<file path="src/rtl/mem_byte_bridge_if.sv">
// mem_byte_bridge_if: CPU request bus and byte-wide controller port seen by mem_byte_bridge
// slave modport  = the bridge (takes CPU requests, drives the controller side)
// master modport = the surroundings (CPU issuing requests, controller answering bytes)
interface mem_byte_bridge_if;
  logic        i_req;
  logic        i_wr;
  logic        i_word;
  logic [25:0] i_addr;
  logic [15:0] i_wdata;
  logic [15:0] o_rdata;
  logic        o_busy;
  logic        o_done;
  logic        o_error;
  logic        o_mem_req;
  logic [25:0] o_mem_address;
  logic        o_mem_we;
  logic [7:0]  o_mem_data;
  logic [7:0]  i_mem_data;
  logic        i_mem_ready;
  modport slave (
    input  i_req, i_wr, i_word, i_addr, i_wdata, i_mem_data, i_mem_ready,
    output o_rdata, o_busy, o_done, o_error, o_mem_req, o_mem_address, o_mem_we, o_mem_data
  );
  modport master (
    output i_req, i_wr, i_word, i_addr, i_wdata, i_mem_data, i_mem_ready,
    input  o_rdata, o_busy, o_done, o_error, o_mem_req, o_mem_address, o_mem_we, o_mem_data
  );
endinterface

</file>
<file path="src/rtl/mem_byte_bridge.sv">
// mem_byte_bridge: splits 8/16-bit CPU accesses into sequential byte accesses on the memory controller port
// i_clock/i_reset : clock and asynchronous active-high reset
// bus (slave)     : CPU side i_req/i_wr/i_word/i_addr/i_wdata -> o_rdata/o_busy/o_done/o_error,
//                   controller side o_mem_req/o_mem_address/o_mem_we/o_mem_data <- i_mem_data/i_mem_ready
// Optional BRIDGE_TIMEOUT_EN: abort a byte after TIMEOUT_CYCLES cycles without ready and flag o_error.
module mem_byte_bridge #(
  parameter int TIMEOUT_CYCLES = 1024
) (
  input logic              i_clock,
  input logic              i_reset,
  mem_byte_bridge_if.slave bus
);
  typedef enum logic [2:0] {IDLE, LO_REQ, GAP, HI_REQ, DONE} state_t;
  state_t      state_q, state_d;
  logic        wr_q, wr_d, word_q, word_d, done_q, done_d, req_q, req_d;
  logic [7:0]  hi_q, hi_d, data_q, data_d;
  logic [25:0] addr_q, addr_d;
  logic [15:0] rdata_q, rdata_d;
  logic        take;
  if (TIMEOUT_CYCLES < 1) begin : g_bad_timeout
    $error("TIMEOUT_CYCLES must be at least 1");
  end
  // req_q is only high in LO_REQ/HI_REQ, so ready elsewhere is ignored
  assign take = req_q & bus.i_mem_ready;
`ifdef BRIDGE_TIMEOUT_EN
  localparam int CW = $clog2(TIMEOUT_CYCLES + 1);
  localparam logic [CW-1:0] CNT_MAX = CW'(TIMEOUT_CYCLES - 1);
  logic [CW-1:0] cnt_q, cnt_d;
  logic          err_q, err_d, expire;
  assign expire = req_q && !bus.i_mem_ready && cnt_q == CNT_MAX;
`endif
  always_comb begin
    state_d = state_q;
    wr_d    = wr_q;
    word_d  = word_q;
    hi_d    = hi_q;
    data_d  = data_q;
    addr_d  = addr_q;
    rdata_d = rdata_q;
    req_d   = req_q;
    done_d  = 1'b0;
`ifdef BRIDGE_TIMEOUT_EN
    // counts while a byte is requested; every non-request state clears it, so each byte starts at 0
    cnt_d   = req_q ? cnt_q + 1'b1 : '0;
    err_d   = 1'b0;
`endif
    case (state_q)
      IDLE: if (bus.i_req) begin
        state_d = LO_REQ;
        req_d   = 1'b1;
        wr_d    = bus.i_wr;
        word_d  = bus.i_word;
        addr_d  = bus.i_addr;
        data_d  = bus.i_wdata[7:0];
        hi_d    = bus.i_wdata[15:8];
        if (!bus.i_wr && !bus.i_word) rdata_d[15:8] = 8'h00;
      end
      LO_REQ: if (take) begin
        req_d   = 1'b0;
        state_d = word_q ? GAP : DONE;
        done_d  = !word_q;
        if (!wr_q) rdata_d[7:0] = bus.i_mem_data;
      end
      GAP: begin
        state_d = HI_REQ;
        req_d   = 1'b1;
        addr_d  = addr_q + 26'd1;
        data_d  = hi_q;
      end
      HI_REQ: if (take) begin
        req_d   = 1'b0;
        state_d = DONE;
        done_d  = 1'b1;
        if (!wr_q) rdata_d[15:8] = bus.i_mem_data;
      end
      default: state_d = IDLE;
    endcase
`ifdef BRIDGE_TIMEOUT_EN
    if (expire) begin
      state_d = DONE;
      req_d   = 1'b0;
      done_d  = 1'b1;
      err_d   = 1'b1;
      rdata_d = '0;
    end
`endif
  end
  always_ff @(posedge i_clock or posedge i_reset)
    if (i_reset) begin
      state_q <= IDLE;
      wr_q    <= 1'b0;
      word_q  <= 1'b0;
      hi_q    <= '0;
      data_q  <= '0;
      addr_q  <= '0;
      rdata_q <= '0;
      req_q   <= 1'b0;
      done_q  <= 1'b0;
`ifdef BRIDGE_TIMEOUT_EN
      cnt_q   <= '0;
      err_q   <= 1'b0;
`endif
    end else begin
      state_q <= state_d;
      wr_q    <= wr_d;
      word_q  <= word_d;
      hi_q    <= hi_d;
      data_q  <= data_d;
      addr_q  <= addr_d;
      rdata_q <= rdata_d;
      req_q   <= req_d;
      done_q  <= done_d;
`ifdef BRIDGE_TIMEOUT_EN
      cnt_q   <= cnt_d;
      err_q   <= err_d;
`endif
    end
  assign bus.o_rdata       = rdata_q;
  assign bus.o_busy        = state_q != IDLE;
  assign bus.o_done        = done_q;
  assign bus.o_mem_req     = req_q;
  assign bus.o_mem_address = addr_q;
  assign bus.o_mem_we      = wr_q;
  assign bus.o_mem_data    = data_q;
`ifdef BRIDGE_TIMEOUT_EN
  assign bus.o_error       = err_q;
`else
  assign bus.o_error       = 1'b0;
`endif
endmodule
</file>
<file path="src/flat_wrapper.sv">
// flat-port wrapper written by rule: the top's interface ports become plain ports
module mem_byte_bridge_flat 
#(
  parameter int TIMEOUT_CYCLES = 1024
)
  (i_clock, i_reset, bus_i_req, bus_i_wr, bus_i_word, bus_i_addr, bus_i_wdata, bus_i_mem_data, bus_i_mem_ready, bus_o_rdata, bus_o_busy, bus_o_done, bus_o_error, bus_o_mem_req, bus_o_mem_address, bus_o_mem_we, bus_o_mem_data);
  mem_byte_bridge_if bus_i ();
  input logic i_clock;
  input logic i_reset;
  input wire logic [$bits(bus_i.i_req)-1:0] bus_i_req;
  input wire logic [$bits(bus_i.i_wr)-1:0] bus_i_wr;
  input wire logic [$bits(bus_i.i_word)-1:0] bus_i_word;
  input wire logic [$bits(bus_i.i_addr)-1:0] bus_i_addr;
  input wire logic [$bits(bus_i.i_wdata)-1:0] bus_i_wdata;
  input wire logic [$bits(bus_i.i_mem_data)-1:0] bus_i_mem_data;
  input wire logic [$bits(bus_i.i_mem_ready)-1:0] bus_i_mem_ready;
  output wire logic [$bits(bus_i.o_rdata)-1:0] bus_o_rdata;
  output wire logic [$bits(bus_i.o_busy)-1:0] bus_o_busy;
  output wire logic [$bits(bus_i.o_done)-1:0] bus_o_done;
  output wire logic [$bits(bus_i.o_error)-1:0] bus_o_error;
  output wire logic [$bits(bus_i.o_mem_req)-1:0] bus_o_mem_req;
  output wire logic [$bits(bus_i.o_mem_address)-1:0] bus_o_mem_address;
  output wire logic [$bits(bus_i.o_mem_we)-1:0] bus_o_mem_we;
  output wire logic [$bits(bus_i.o_mem_data)-1:0] bus_o_mem_data;
  assign bus_i.i_req = bus_i_req;
  assign bus_i.i_wr = bus_i_wr;
  assign bus_i.i_word = bus_i_word;
  assign bus_i.i_addr = bus_i_addr;
  assign bus_i.i_wdata = bus_i_wdata;
  assign bus_i.i_mem_data = bus_i_mem_data;
  assign bus_i.i_mem_ready = bus_i_mem_ready;
  assign bus_o_rdata = bus_i.o_rdata;
  assign bus_o_busy = bus_i.o_busy;
  assign bus_o_done = bus_i.o_done;
  assign bus_o_error = bus_i.o_error;
  assign bus_o_mem_req = bus_i.o_mem_req;
  assign bus_o_mem_address = bus_i.o_mem_address;
  assign bus_o_mem_we = bus_i.o_mem_we;
  assign bus_o_mem_data = bus_i.o_mem_data;
  mem_byte_bridge #(.TIMEOUT_CYCLES(TIMEOUT_CYCLES)) u_core (.i_clock(i_clock), .i_reset(i_reset), .bus(bus_i));
endmodule
</file>
<file path="config.mk">
export PLATFORM = asap7
export DESIGN_NAME = mem_byte_bridge_flat
export DESIGN_NICKNAME = d
export VERILOG_FILES = /design/src/rtl/mem_byte_bridge_if.sv /design/src/rtl/mem_byte_bridge.sv /design/src/flat_wrapper.sv
export SDC_FILE = /design/constraint.sdc
export NUM_CORES = 1
export LEC_CHECK = 0
export BUFFER_PORTS_ARGS = -buffer_cell BUFx2_ASAP7_75t_R
export CAP_MARGIN = 20
export CORE_ASPECT_RATIO = 0.7
export CORE_MARGIN = 2
export CORE_UTILIZATION = 40
export CORNER = TC
export CTS_CLUSTER_DIAMETER = 30
export DETAILED_ROUTE_END_ITERATION = 16
export GPL_ROUTABILITY_DRIVEN = 0
export MAX_ROUTING_LAYER = M5
export PLACE_DENSITY_LB_ADDON = 0.08
export SYNTH_ARGS = -nofsm -noshare
export SYNTH_HDL_FRONTEND = slang
export SYNTH_SLANG_ARGS = --single-unit
</file>
<file path="constraint.sdc">
# times in ps, capacitances in fF
create_clock -name i_clock -period 470 [get_ports i_clock]
set_input_delay 47 -clock i_clock [delete_from_list [all_inputs] [get_ports i_clock]]
set_output_delay 47 -clock i_clock [all_outputs]
set_load 10 [all_outputs]
</file>
==> run summary, run 1 <==
The flow ran to the end, and the final reports show no timing, DRC or antenna violations. The clock drives 65 sinks. Entering global routing, the biggest net connects 49 pins.

The initial utilization of the core area, before any placement, comes to between 40% and 50%. The number of placement rows came out at 36. The normalized max-slew margin is around a third.

The endpoint identified for the worst register-to-register timing path is u_core.bus.o_mem_address[16]. The clock input transition at the sequential cells of the worst setup and hold paths is roughly 24 ps. The worst register-to-register path begins at u_core.bus.o_mem_address[2]. The worst hold path begins at bus_i_addr[15]. The cell sitting at the root of the clock tree is a BUFx4. In this design, the critical path's most frequently occurring cell is OR4x1. The full die area is between 200 and 300 µm². The total power per unit cell area came out at about 18000 mW/mm². The critical path in this run is classified as reg2reg. The length in cells of the worst reg-to-reg path is 5. The clock skew came out at between 4 and 5 ps. Including well taps, the total number of placed cells is between 600 and 700. For this design the static power due to leakage is ~47 nW.

The detailed router finished its first iteration with 78 violations. The cell with the largest stage delay on the worst path is OR4x1. The post-layout instance count excluding filler cells is about 660. The synthesized area per cell came out at between 0.1 and 0.15 µm². In the final design database the tool counted roughly 640 nets. The leading area contributor after synthesis is DFFASRHQNx1.

The max-slew violation total from the final report is 0. For this design the top-level I/O count stands at between 100 and 150. The post-cts hold buffer count came out at 0. The number of buffers and inverters on the critical path is 1.

The critical path goes through OR4x1 -> OR4x1 -> BUFx3 -> OAI21x1 -> AND3x1. The required time at the endpoint of the critical path came out at 515 ps. The total number of yosys warnings is 1. For this block, the routed nets add up to approximately 1.5 mm of wire.

The final hold violation count was 0. In the synthesized netlist the dominant register cell turns out to be DFFASRHQNx1. The average wire per standard cell came out at ~2.3 µm. The routed wire length on M3 is ~650 µm. On the critical path the largest part of the delay comes from simple AND/OR/NAND/NOR gates. The capturing element type of the critical path is a flip-flop. The achievable clock frequency came out at 2620 MHz. Once detailed placement completed, the half-perimeter wirelength came to 1.14 mm. The final period demand of the worst path came out at roughly 380 ps.

The largest single stage delay on the critical path is 108 ps. The number of H-tree levels came out at 3. Measured along the y axis, the die boundary spans between 10 and 15 µm. The final antenna-violating net count came out at 0.

The number of buffer cells added on primary ports came out at around 110. The maximum ir drop on the vdd rail is 3.96 mV. Setup slack on the worst reg-to-reg path comes out at ~88 ps. The M4 wire length came out at ~180 µm. The aggregate global-route resource usage is around a tenth. The leftover overflow at the end of global routing is 0. The number of distinct standard cells referenced by the synthesized netlist is 32. Setup violations remaining at the end of the flow were counted as 0. The clock latency on the worst-skew pair is 63 ps. The endpoint of the worst hold path is u_core.bus.o_mem_address[15].

The wire length the detailed router placed on M2 is ~630 µm. Of all flip-flops after synthesis, the portion carrying an async set or reset was 100%. TritonCTS built the clock tree.

The via count of the routed design is 4762. The top cell type by area accounts for between 40% and 50% of the synthesized area. The total power draw came out at between 0.001 and 0.0015 W.

TritonCTS created 9 clock buffers. The count of state elements after synthesis came out at 65. In the synthesized netlist, the number of instances is between 400 and 500. The post-synthesis instance area is about 57 µm². Setup repair after global routing left no endpoint under its margin. The cell count of the worst hold path is 3.

After synthesis, the cell types taking the most area are DFFASRHQNx1, OA21x2, INVx1. Using the TritonRoute via totals, the vias-per-cell ratio works out to slightly above 7. Counting along the longest clock path gives a buffer depth of 2. The number of antenna repair diodes is 0. The number of buffers inserted to repair setup after CTS is 0. The pin slew with the least headroom to its limit came out at between 200 and 250 ps. The core footprint is around 140 µm². The number of global-route vias before repair came out at approximately 4100. The type of element launching the critical path is a flip-flop.

The final critical path takes up approximately 81% of the cycle. The aggregate negative setup slack came out at 0 ps. The worst hold path class is in2reg. The post-cts sizing count came out at 0.

The overall die width came out at between 15 and 20 µm. The fill cell instance count of the final layout is 793. The data arrival time of the critical path is ~430 ps.

Of the cells placed in the final design, the portion with a size suffix greater than 1 is between 30% and 40%. The register area share after synthesis came out at between 40% and 50%. The first-pass GRT wire length is ~2.3 mm.

The largest fanout on the critical path is 18. The DRC violation count after routing is 0. The area overhead of the layout relative to synthesis came out at 23.3%. The detailed-routing iteration count for the pre-antenna-repair pass came out at 4. The max capacitance violation total is 0.
[flip-flops by register name, summed over array words and instances, names as in the netlist]
register / flops
u_core.word_q: 1
u_core.bus.o_mem_req: 1
u_core.bus.o_done: 1
u_core.bus.o_mem_address: 26
u_core.bus.o_mem_data: 8
u_core.bus.o_rdata: 16
u_core.hi_q: 8
u_core.state_q: 3
u_core.bus.o_mem_we: 1
[worst min-delay path: cells and delay by family]
kind            cells  cell delay (ps)
buf+inv             1               16
compound gates      2               20
[cell usage in the layout (no fill, tap or decap), drive strengths merged, types with 7 or more instances in the layout]
cell type,count
OAI21,9
OR2,8
AND3,9
NAND2,17
BUF,132
AND2,13
AOI22,8
DFFASRHQN,65
OR5,7
OR4,21
AO21,29
AOI21,9
INV,76
OR3,31
OA21,33
TIEHI,65
OA211,26
[cell usage after synthesis, types with 9 or more instances]
master       number
OA211x2          26
AO21x1           29
OR3x1            31
OA21x2           33
OR4x1            21
BUFx2            26
AND3x1            9
DFFASRHQNx1      65
AND2x2           13
OAI21x1           9
AOI21x1           9
INVx1            70
NAND2x1          17
[worst max path at each step]
stage	cells after the start	endpoint	startpoint	slack [ps]
2_1_floorplan	4	u_core.bus.o_rdata[0]	u_core.bus.o_mem_req	187
6_report	5	u_core.bus.o_mem_address[16]	u_core.bus.o_mem_address[2]	88
3_5_place_dp	5	u_core.bus.o_mem_address[16]	u_core.bus.o_mem_address[2]	98
4_1_cts	5	u_core.bus.o_mem_address[16]	u_core.bus.o_mem_address[2]	93
5_1_grt	5	u_core.bus.o_mem_address[16]	u_core.bus.o_mem_address[2]	82
3_3_place_gp	5	u_core.bus.o_mem_address[16]	u_core.bus.o_mem_address[2]	102
[where the power goes]
part	internal [W]	leakage, nW	switching (W)
combinational	0.000263	33.2	0.000506
clock	0.0000493	1.94	0.0000641
sequential	0.000283	11.8	0.0000702
total	0.000595	46.9	0.000641
[through the flow]
step	worst slack (ps)	area (µm²)	util, %	hold slack [ps]
after floorplan	187	59.4	-	53.1
final	88.0	69.7	50.7	4.07
after detailed placement	98.2	67.7	49.2	58.4
after CTS	93.0	69.3	50.4	0.972
after global placement	102	67.7	49.2	57.9
after global routing	82.1	69.7	50.7	0.123
[cell families (layout without fill, tap and decap cells)]
logic type / after synthesis / count (layout) / synth area share [%]
AND/OR/NAND/NOR: 121 / 121 / 20.3
flip-flops: 65 / 65 / 43.6
AO/OA/AOI/OAI: 131 / 131 / 26.0
buffers and inverters: 100 / 208 / 9.69
other: 2 / 66 / 0.155
XOR/XNOR: 1 / 1 / 0.284
[final cells by class]
| cell class | count | area (µm²) | share of cell area (%) |
|---|---|---|---|
| Tie cell | 66 | 2.89 | 4.14 |
| Inverter | 70 | 3.08 | 4.41 |
| Timing Repair Buffer | 122 | 9.05 | 13.0 |
| Multi-Input combinational cell | 253 | 26.4 | 37.8 |
| Tap cell | 72 | 2.10 | 3.01 |
| Clock inverter | 6 | 0.496 | 0.711 |
| Sequential cell | 65 | 24.6 | 35.3 |
| Clock buffer | 10 | 1.12 | 1.61 |
[per-layer routing]
metal / global-route usage (%) / up-vias / part of all wire, %
M1: - / 1733 / -
M2: 17.6 / 2600 / 41
M3: 12.1 / 358 / 42
M4: 3.00 / 71 / 11
M5: 2.73 / 0 / 5.6
M6: - / 0 / 0
M7: - / - / 0
No activity file was read; power rests on OpenSTA's default activity.
==> inputs of run 2 (changes only) <==
- ABC_AREA: not set -> 1
- clock period: 470 -> 387 ps (I/O delays scaled with it)
==> run 2 against run 1 <==
  * Synthesized cell count rose by 8.6%
  * Routed wire length down 4.1%
  * Die area grew 3.8%
  * Clock power grew 37%
  * Setup slack got worse by 29 ps
  * Power is 22% higher
  * Combinational power rose by 22%
  * Register-to-register slack worse by 29 ps
  * Critical endpoint is now u_core.bus.o_rdata[14]
==> run summary, run 2 <==
The run finished with clean final reports. For hold timing, the worst endpoint is u_core.bus.o_mem_address[3]. The final antenna-violating net count was 0 (unchanged). The design area is 74.3 µm² (+6.6%). The full die area is 264 µm² (+3.8%). The number of placement rows came out at 37 (+2.8%). The number of buffers created by CTS came out at 9 (unchanged). The number of H-tree levels came out at 3 (unchanged). The final count of negative-setup-slack endpoints came out at 0 (unchanged). The starting density of the core came out at 41.1% (about the same). By instance count, the leading cell after synthesis is INVx1.

The count of mapped cells out of synthesis was 456 (+8.6%). The final hold violation count was 0 (unchanged). The DRC violation count after routing is 0 (unchanged).

The total wire length after detailed routing came to 1.48 mm (-4.1%). The number of top-level pins was 111 (unchanged). The number of antenna repair diodes came to 0 (unchanged). The worst hold path begins at bus_i_addr[3].

The post-layout instance count excluding filler cells is 725 (+9.2%). The via-per-instance ratio came out at 6.30 (-12%). The max capacitance violation total is 0 (unchanged). The area overhead of the layout relative to synthesis is 25.0%.

The fill cell instance count of the final layout came to 824 (+3.9%). The net count reported at finish came to 703 (+9.3%). The number of flip-flops in the largest register was 26 (unchanged). Setup repair after global routing left no endpoint under its margin. The final standard cell utilization of the core came out at 51.4% (+0.71 points). The number of buffer cells added on primary ports was 109 (unchanged).

The post-synthesis instance area is 59.5 µm² (+5.2%). The via count of the routed design is 4571 (-4.0%). The number of distinct standard cells referenced by the synthesized netlist is 36 (+13%).

The required time at the endpoint of the critical path was 430 ps (-85 ps). The count of state elements after synthesis came out at 65 (unchanged). In this run the critical register-to-register path is captured at u_core.bus.o_rdata[14]. The min-delay analysis places its worst path in the category in2reg.

The placed cell count was 685 (+6.7%). The area fraction of the dominant cell type after synthesis is 41.4% (-2.1 points). The layout cell share with drive strength beyond 1 is 30.7% (-7.1 points). The first-pass GRT wire length came to 2.27 mm (-0.96%).

The final period demand of the worst path came to 328 ps (-54.3 ps). The achievable clock frequency is 3050 MHz (+17%). The share of async-settable or async-resettable flops after synthesis came out at 100% (unchanged). The total power draw is 0.00151 W (+22%).

The total number of yosys warnings is 1 (unchanged). The portion of the clock cycle consumed by the worst path in the final layout came out at 84.7% (+3.4 points). The largest fanout on the critical path is 18 (unchanged).

In this run the critical register-to-register path is launched from u_core.state_q[1]. The total power per unit cell area came out at 20300 mW/mm² (+14%). The pin slew with the least headroom to its limit came out at 161 ps (-49.4 ps). The violation count after the first detailed-route iteration is 121 (+55%). The vertical die dimension came out at 14.2 µm (+1.8%). The most common library cell in the layout ignoring fill and taps is BUFx2.

The maximum ir drop on the vdd rail is 4.52 mV (+14%). After synthesis, the cell types taking the most area are DFFASRHQNx1, NAND2x1, OAI21x1. The post-detailed-placement half-perimeter wirelength is 1.14 mm (+0.27%). The core footprint is 145 µm² (+5.1%). The critical path class is reg2reg. The aggregate negative setup slack came to 0 ps (unchanged). The cell count of the worst hold path came to 3 (unchanged). The setup slack on the worst flop-to-flop path is 59 ps (-29 ps). The clock input transition at the sequential cells of the worst setup and hold paths is 22 ps (-2 ps). The max-slew violation total from the final report is 0 (unchanged). The average wire per standard cell is 2.04 µm (-12%).

The synthesized area per cell is 0.130 µm² (-3.1%). The leftover overflow at the end of global routing came out at 0 (unchanged). The buffer levels on the longest clock path is 2 (unchanged). The leakage dissipation is 48.3 nW (+2.9%). The data arrival time of the critical path came to 371 ps (-56 ps). Leaving out fill and tap cells, the most frequent cells in the layout are BUFx2, INVx1, NAND2x1. The normalized max-slew margin is 49.6% (+15 points). The clock tree from TritonCTS is done. The clock latency on the worst-skew pair came to 63 ps (about the same). The aggregate global-route resource usage is 9.01% (-0.34 points).

The register area share after synthesis is 41.4% (-2.1 points). The detailed-routing iteration count for the pre-antenna-repair pass is 4 (unchanged). The number of global-route vias before repair is 4310 (+4.1%). The type of element launching the critical path is a flip-flop. The capturing element type of the critical path is a flip-flop. For this run, the leading register cell type out of synthesis is DFFASRHQNx1. The cell sitting at the root of the clock tree is a BUFx4. The clock skew was 3.82 ps (-0.446 ps).

The post-detailed-placement cell area is 70.7 µm² (+4.5%). The pin count of the biggest net entering global routing came out at 35 (-29%). By count the netlist is led by INVx1, NAND2x1, DFFASRHQNx1. The number of sinks handled by clock tree synthesis is 65 (unchanged). The number of buffers inserted to repair setup after CTS came to 0 (unchanged).

The overall die width is 18.6 µm (+2.0%). The leading area contributor after synthesis is DFFASRHQNx1. The length in cells of the worst reg-to-reg path came out at 7 (+2).
## run 2: how the worst max path moves through the flow
stage | startpoint | end | slack (ps) | cells past startpoint
after detailed placement | u_core.state_q[1] | u_core.bus.o_rdata[14] | 59 | 7
after global routing | u_core.state_q[1] | u_core.bus.o_rdata[9] | 46 | 7
after floorplan | u_core.bus.o_mem_address[2] | u_core.bus.o_mem_address[25] | 99 | 8
final | u_core.state_q[1] | u_core.bus.o_rdata[14] | 59 | 7
after CTS | u_core.state_q[1] | u_core.bus.o_rdata[14] | 59 | 7
after global placement | u_core.state_q[1] | u_core.bus.o_rdata[9] | 66 | 7
## run 2: power breakdown
part	internal, W	switching, W
combinational	0.000285	0.000651
sequential	0.000326	0.0000892
clock	0.0000839	0.0000709
total	0.000694	0.000811
## run 2: cell type report
| cell class | count | area, µm² | share of cell area [%] |
|---|---|---|---|
| inverters | 78 | 3.53 | 4.75 |
| flip-flops and latches | 65 | 24.6 | 33.1 |
| well taps | 74 | 2.16 | 2.90 |
| clock buffers | 14 | 1.75 | 2.35 |
| clock inverters | 1 | 0.0729 | 0.0981 |
| multi-input cells | 287 | 28.9 | 38.9 |
| tie cells | 66 | 2.89 | 3.88 |
| repair buffers | 140 | 10.4 | 14.0 |
## run 2: worst max-delay path, stage by stage (launching register included)
cell and delay [ps]:
DFFASRHQNx1 93, INVx5 38, NOR2x2 25, AND2x4 35, INVx3 14, OA22x2 65
NAND2x1 22, OAI21x1 11
## run 2: per-layer routing
layer	global-route usage [%]	vias to the layer above	wire length (µm)
M1	-	1758	-
M2	16.7	2453	642
M3	11.0	290	574
M4	3.97	70	177
M5	2.66	0	86
M6	-	0	0
M7	-	-	0
## run 2: per-stage QoR
stage	worst slack [ps]	hold slack (ps)
final	59.3	3.68
after CTS	58.5	0.535
after global placement	65.7	63.7
after global routing	46.2	1.44
after floorplan	98.7	45.5
after detailed placement	58.6	63.7
## run 2: cells by family (layout without fill, tap and decap cells)
| group | Yosys count | count (layout) | share of synthesized area (%) |
|---|---|---|---|
| xor gates and xnor gates | 2 | 2 | 0.539 |
| DFF | 65 | 65 | 41.4 |
| and+or+nand+nor | 157 | 157 | 24.6 |
| AOI/OAI and AO/OA | 128 | 128 | 23.5 |
| buffers and inverters | 102 | 233 | 9.85 |
| other | 2 | 66 | 0.147 |
## run 2: repair_timing
| action | 4_1_cts | 5_1_grt |
|---|---|---|
| endpoints found under the hold margin | 24 | 2 |
| hold buffers | 24 | 1 |
| gates resized for setup | 0 | 0 |
==> inputs of run 3 (changes only) <==
- clock period: 387 -> 280 ps (I/O delays scaled with it)
==> run 3 against run 2 <==
  * Combinational power grew 47%
  * Utilization is 3.0 points higher
  * Sequential share of layout area decreased by 1.8 points
  * Sequential power up 34%
  * Via count up 3.7%
  * Clock-buffer cell count grew 2
  * Die area unchanged
  * Hold slack lost 1.9 ps
  * Non-clock buffer count up 47
  * Power grew 44%
  * Setup slack lost 44 ps
  * Clock skew grew 0.47 ps
==> run summary, run 3 (synthesized netlist as in run 2, its figures left out) <==
The tree is rooted in a BUFx4. The average wire per standard cell came out at 1.97 µm (-3.4%). The maximum ir drop on the vdd rail came out at 7.06 mV (+56%). The data arrival time of the critical path is 237 ps (-134 ps). The number of flip-flops in the largest register is 26 (unchanged). TritonCTS built the clock tree. The required time at the endpoint of the critical path was 252 ps (-178 ps). The max capacitance violation total is 0 (unchanged). The setup slack on the worst flop-to-flop path is 16 ps (-44 ps). The pin slew with the least headroom to its limit came to 115 ps (-46.3 ps). The length in cells of the worst reg-to-reg path was 5 (-2).

The setup path with the least slack is of type reg2out. The final antenna-violating net count came to 0 (unchanged). The first-pass GRT wire length came out at 2.35 mm (+3.3%). In this run the critical register-to-register path is captured at u_core.bus.o_mem_address[9].

The vertical die dimension came out at 14.2 µm (unchanged). The type of element launching the critical path is a flip-flop. The normalized max-slew margin was 64.0% (+14 points). The number of buffers created by CTS is 9 (unchanged). Leaving out fill and tap cells, the most frequent cells in the layout are BUFx2, INVx1, NAND2x1. The layout cell share with drive strength beyond 1 is 35.6% (+4.9 points). The via count of the routed design is 4742 (+3.7%). The final period demand of the worst path came out at between 200 and 300 ps. The violation count after the first detailed-route iteration is 123 (+1.7%). The buffer levels on the longest clock path was 2 (unchanged).

The most common library cell in the layout ignoring fill and taps is BUFx2. The post-layout instance count excluding filler cells is 773 (+6.6%). The total power draw came out at 0.00217 W (+44%).

The largest fanout on the critical path came to 4 (-14). The worst register-to-register path begins at u_core.state_q[1]. The path class of the tightest hold or removal check is in2async.

The number of top-level pins is 111 (unchanged). Setup repair after global routing left no endpoint under its margin. The starting density of the core is 41.1% (unchanged). The clock input transition at the sequential cells of the worst setup and hold paths is 20 ps (about the same). The number of H-tree levels is 3 (unchanged).

The clock latency on the worst-skew pair is 63 ps (about the same). The pin count of the biggest net entering global routing was 44 (+26%). The aggregate global-route resource usage came out at 9.28% (+0.27 points). The via-per-instance ratio is 6.13 (-2.7%). The number of antenna repair diodes came out at 0 (unchanged). The net count reported at finish is 750 (+6.7%). The smallest hold slack is 1.75 ps (-1.93 ps).

The achievable clock frequency is 3780 MHz. The final hold violation count is 0 (unchanged). The overall die width came to 18.6 µm (unchanged). The post-cts sizing count came to 0 (unchanged). The total wire length after detailed routing came out at 1.52 mm (+3.0%). In the finished design, the share of the clock period the worst path needs comes to between 90% and 100%.

The leakage dissipation came out at 53.9 nW (+12%). The number of global-route vias before repair is 4443 (+3.1%). The number of sinks handled by clock tree synthesis came to 65 (unchanged).

The leftover overflow at the end of global routing came out at 0 (unchanged). The full die area came out at 264 µm² (unchanged). The max-slew violation total from the final report came out at 0 (unchanged). The aggregate negative setup slack came to 0 ps (unchanged). The DRC violation count after routing came to 0 (unchanged). The final count of negative-setup-slack endpoints is 0 (unchanged).

The flow ran to the end, and the final reports show no timing, DRC or antenna violations. The core footprint is 145 µm² (unchanged). The number of buffer cells added on primary ports is 109 (unchanged).

The placed cell count is 704 (+2.8%). The number of placement rows is 37 (unchanged). The M4 wire length came out at 186 µm (+5.1%). Relative to the synthesized area, the layout overhead comes to 32.2%. The routed wire length on M3 came out at 585 µm (+1.9%). The wire length the detailed router placed on M2 is 671 µm (+4.5%). The post-detailed-placement half-perimeter wirelength came out at 1.19 mm (+4.1%).

The total power per unit cell area is 27600 mW/mm² (+36%). The worst setup path is captured at a primary output. The fill cell instance count of the final layout is 835 (+1.3%).

The clock skew came out at 4.29 ps (+0.474 ps). The detailed-routing iteration count for the pre-antenna-repair pass came to 2 (-2).
==> run 3: worst max path at each step <==
stage	from	cells after the start	slack [ps]	end
floorplan	u_core.state_q[2]	7	11	u_core.bus.o_mem_address[25]
global placement	u_core.bus.o_mem_address[0]	8	21	u_core.bus.o_mem_address[16]
detailed placement	u_core.bus.o_mem_address[12]	7	18	u_core.bus.o_mem_address[21]
CTS	u_core.state_q[2]	4	13	bus_o_busy
global route	u_core.state_q[1]	4	4	bus_o_busy
finish	u_core.state_q[2]	4	15	bus_o_busy
==> run 3: report_power, final <==
group          leakage, nW  internal, W  switching, W
clock                 2.61     0.000133     0.0000951
combinational         40.2     0.000447      0.000933
sequential            11.1     0.000451      0.000107
total                 53.9      0.00103       0.00114
==> run 3: worst max-delay path, stage by stage, from the launching register on <==
cell         delay, ps
DFFASRHQNx1         73
NAND2x2             27
NOR2x2              18
INVx1               15
BUFx2               39
==> run 3: cell type report <==
| type | instances | area [µm²] | area share [%] |
|---|---|---|---|
| Clock buffer | 16 | 2.03 | 2.58 |
| Inverter | 78 | 3.54 | 4.51 |
| Multi-Input combinational cell | 287 | 28.9 | 36.8 |
| Sequential cell | 65 | 24.6 | 31.3 |
| Tap cell | 74 | 2.16 | 2.74 |
| Tie cell | 66 | 2.89 | 3.67 |
| Timing Repair Buffer | 187 | 14.5 | 18.4 |
==> run 3: repair_timing <==
item / in CTS / in global routing
hold endpoints to repair: 64 / 5
setup buffers: 0 / 0
hold buffers: 48 / 5
==> run 3: per-stage QoR <==
step           setup slack (ps)  instance area [µm²]  util, %
6_report                   15.3                 78.6     54.4
3_5_place_dp               18.2                 72.7     50.3
2_1_floorplan              11.3                 62.3        -
4_1_cts                    12.9                 78.3     54.1
3_3_place_gp               20.9                 72.7     50.3
5_1_grt                    3.96                 78.6     54.4
==> run 3: metal layers <==
| metal | track usage [%] | vias up | part of all wire (%) |
|---|---|---|---|
| M4 | 4.02 | 71 | 12 |
| M2 | 17.6 | 2554 | 44 |
| M3 | 11.3 | 264 | 38 |
| M1 | - | 1853 | - |
| M6 | - | 0 | 0 |
| M5 | 2.43 | 0 | 5.2 |
| M7 | - | - | 0 |
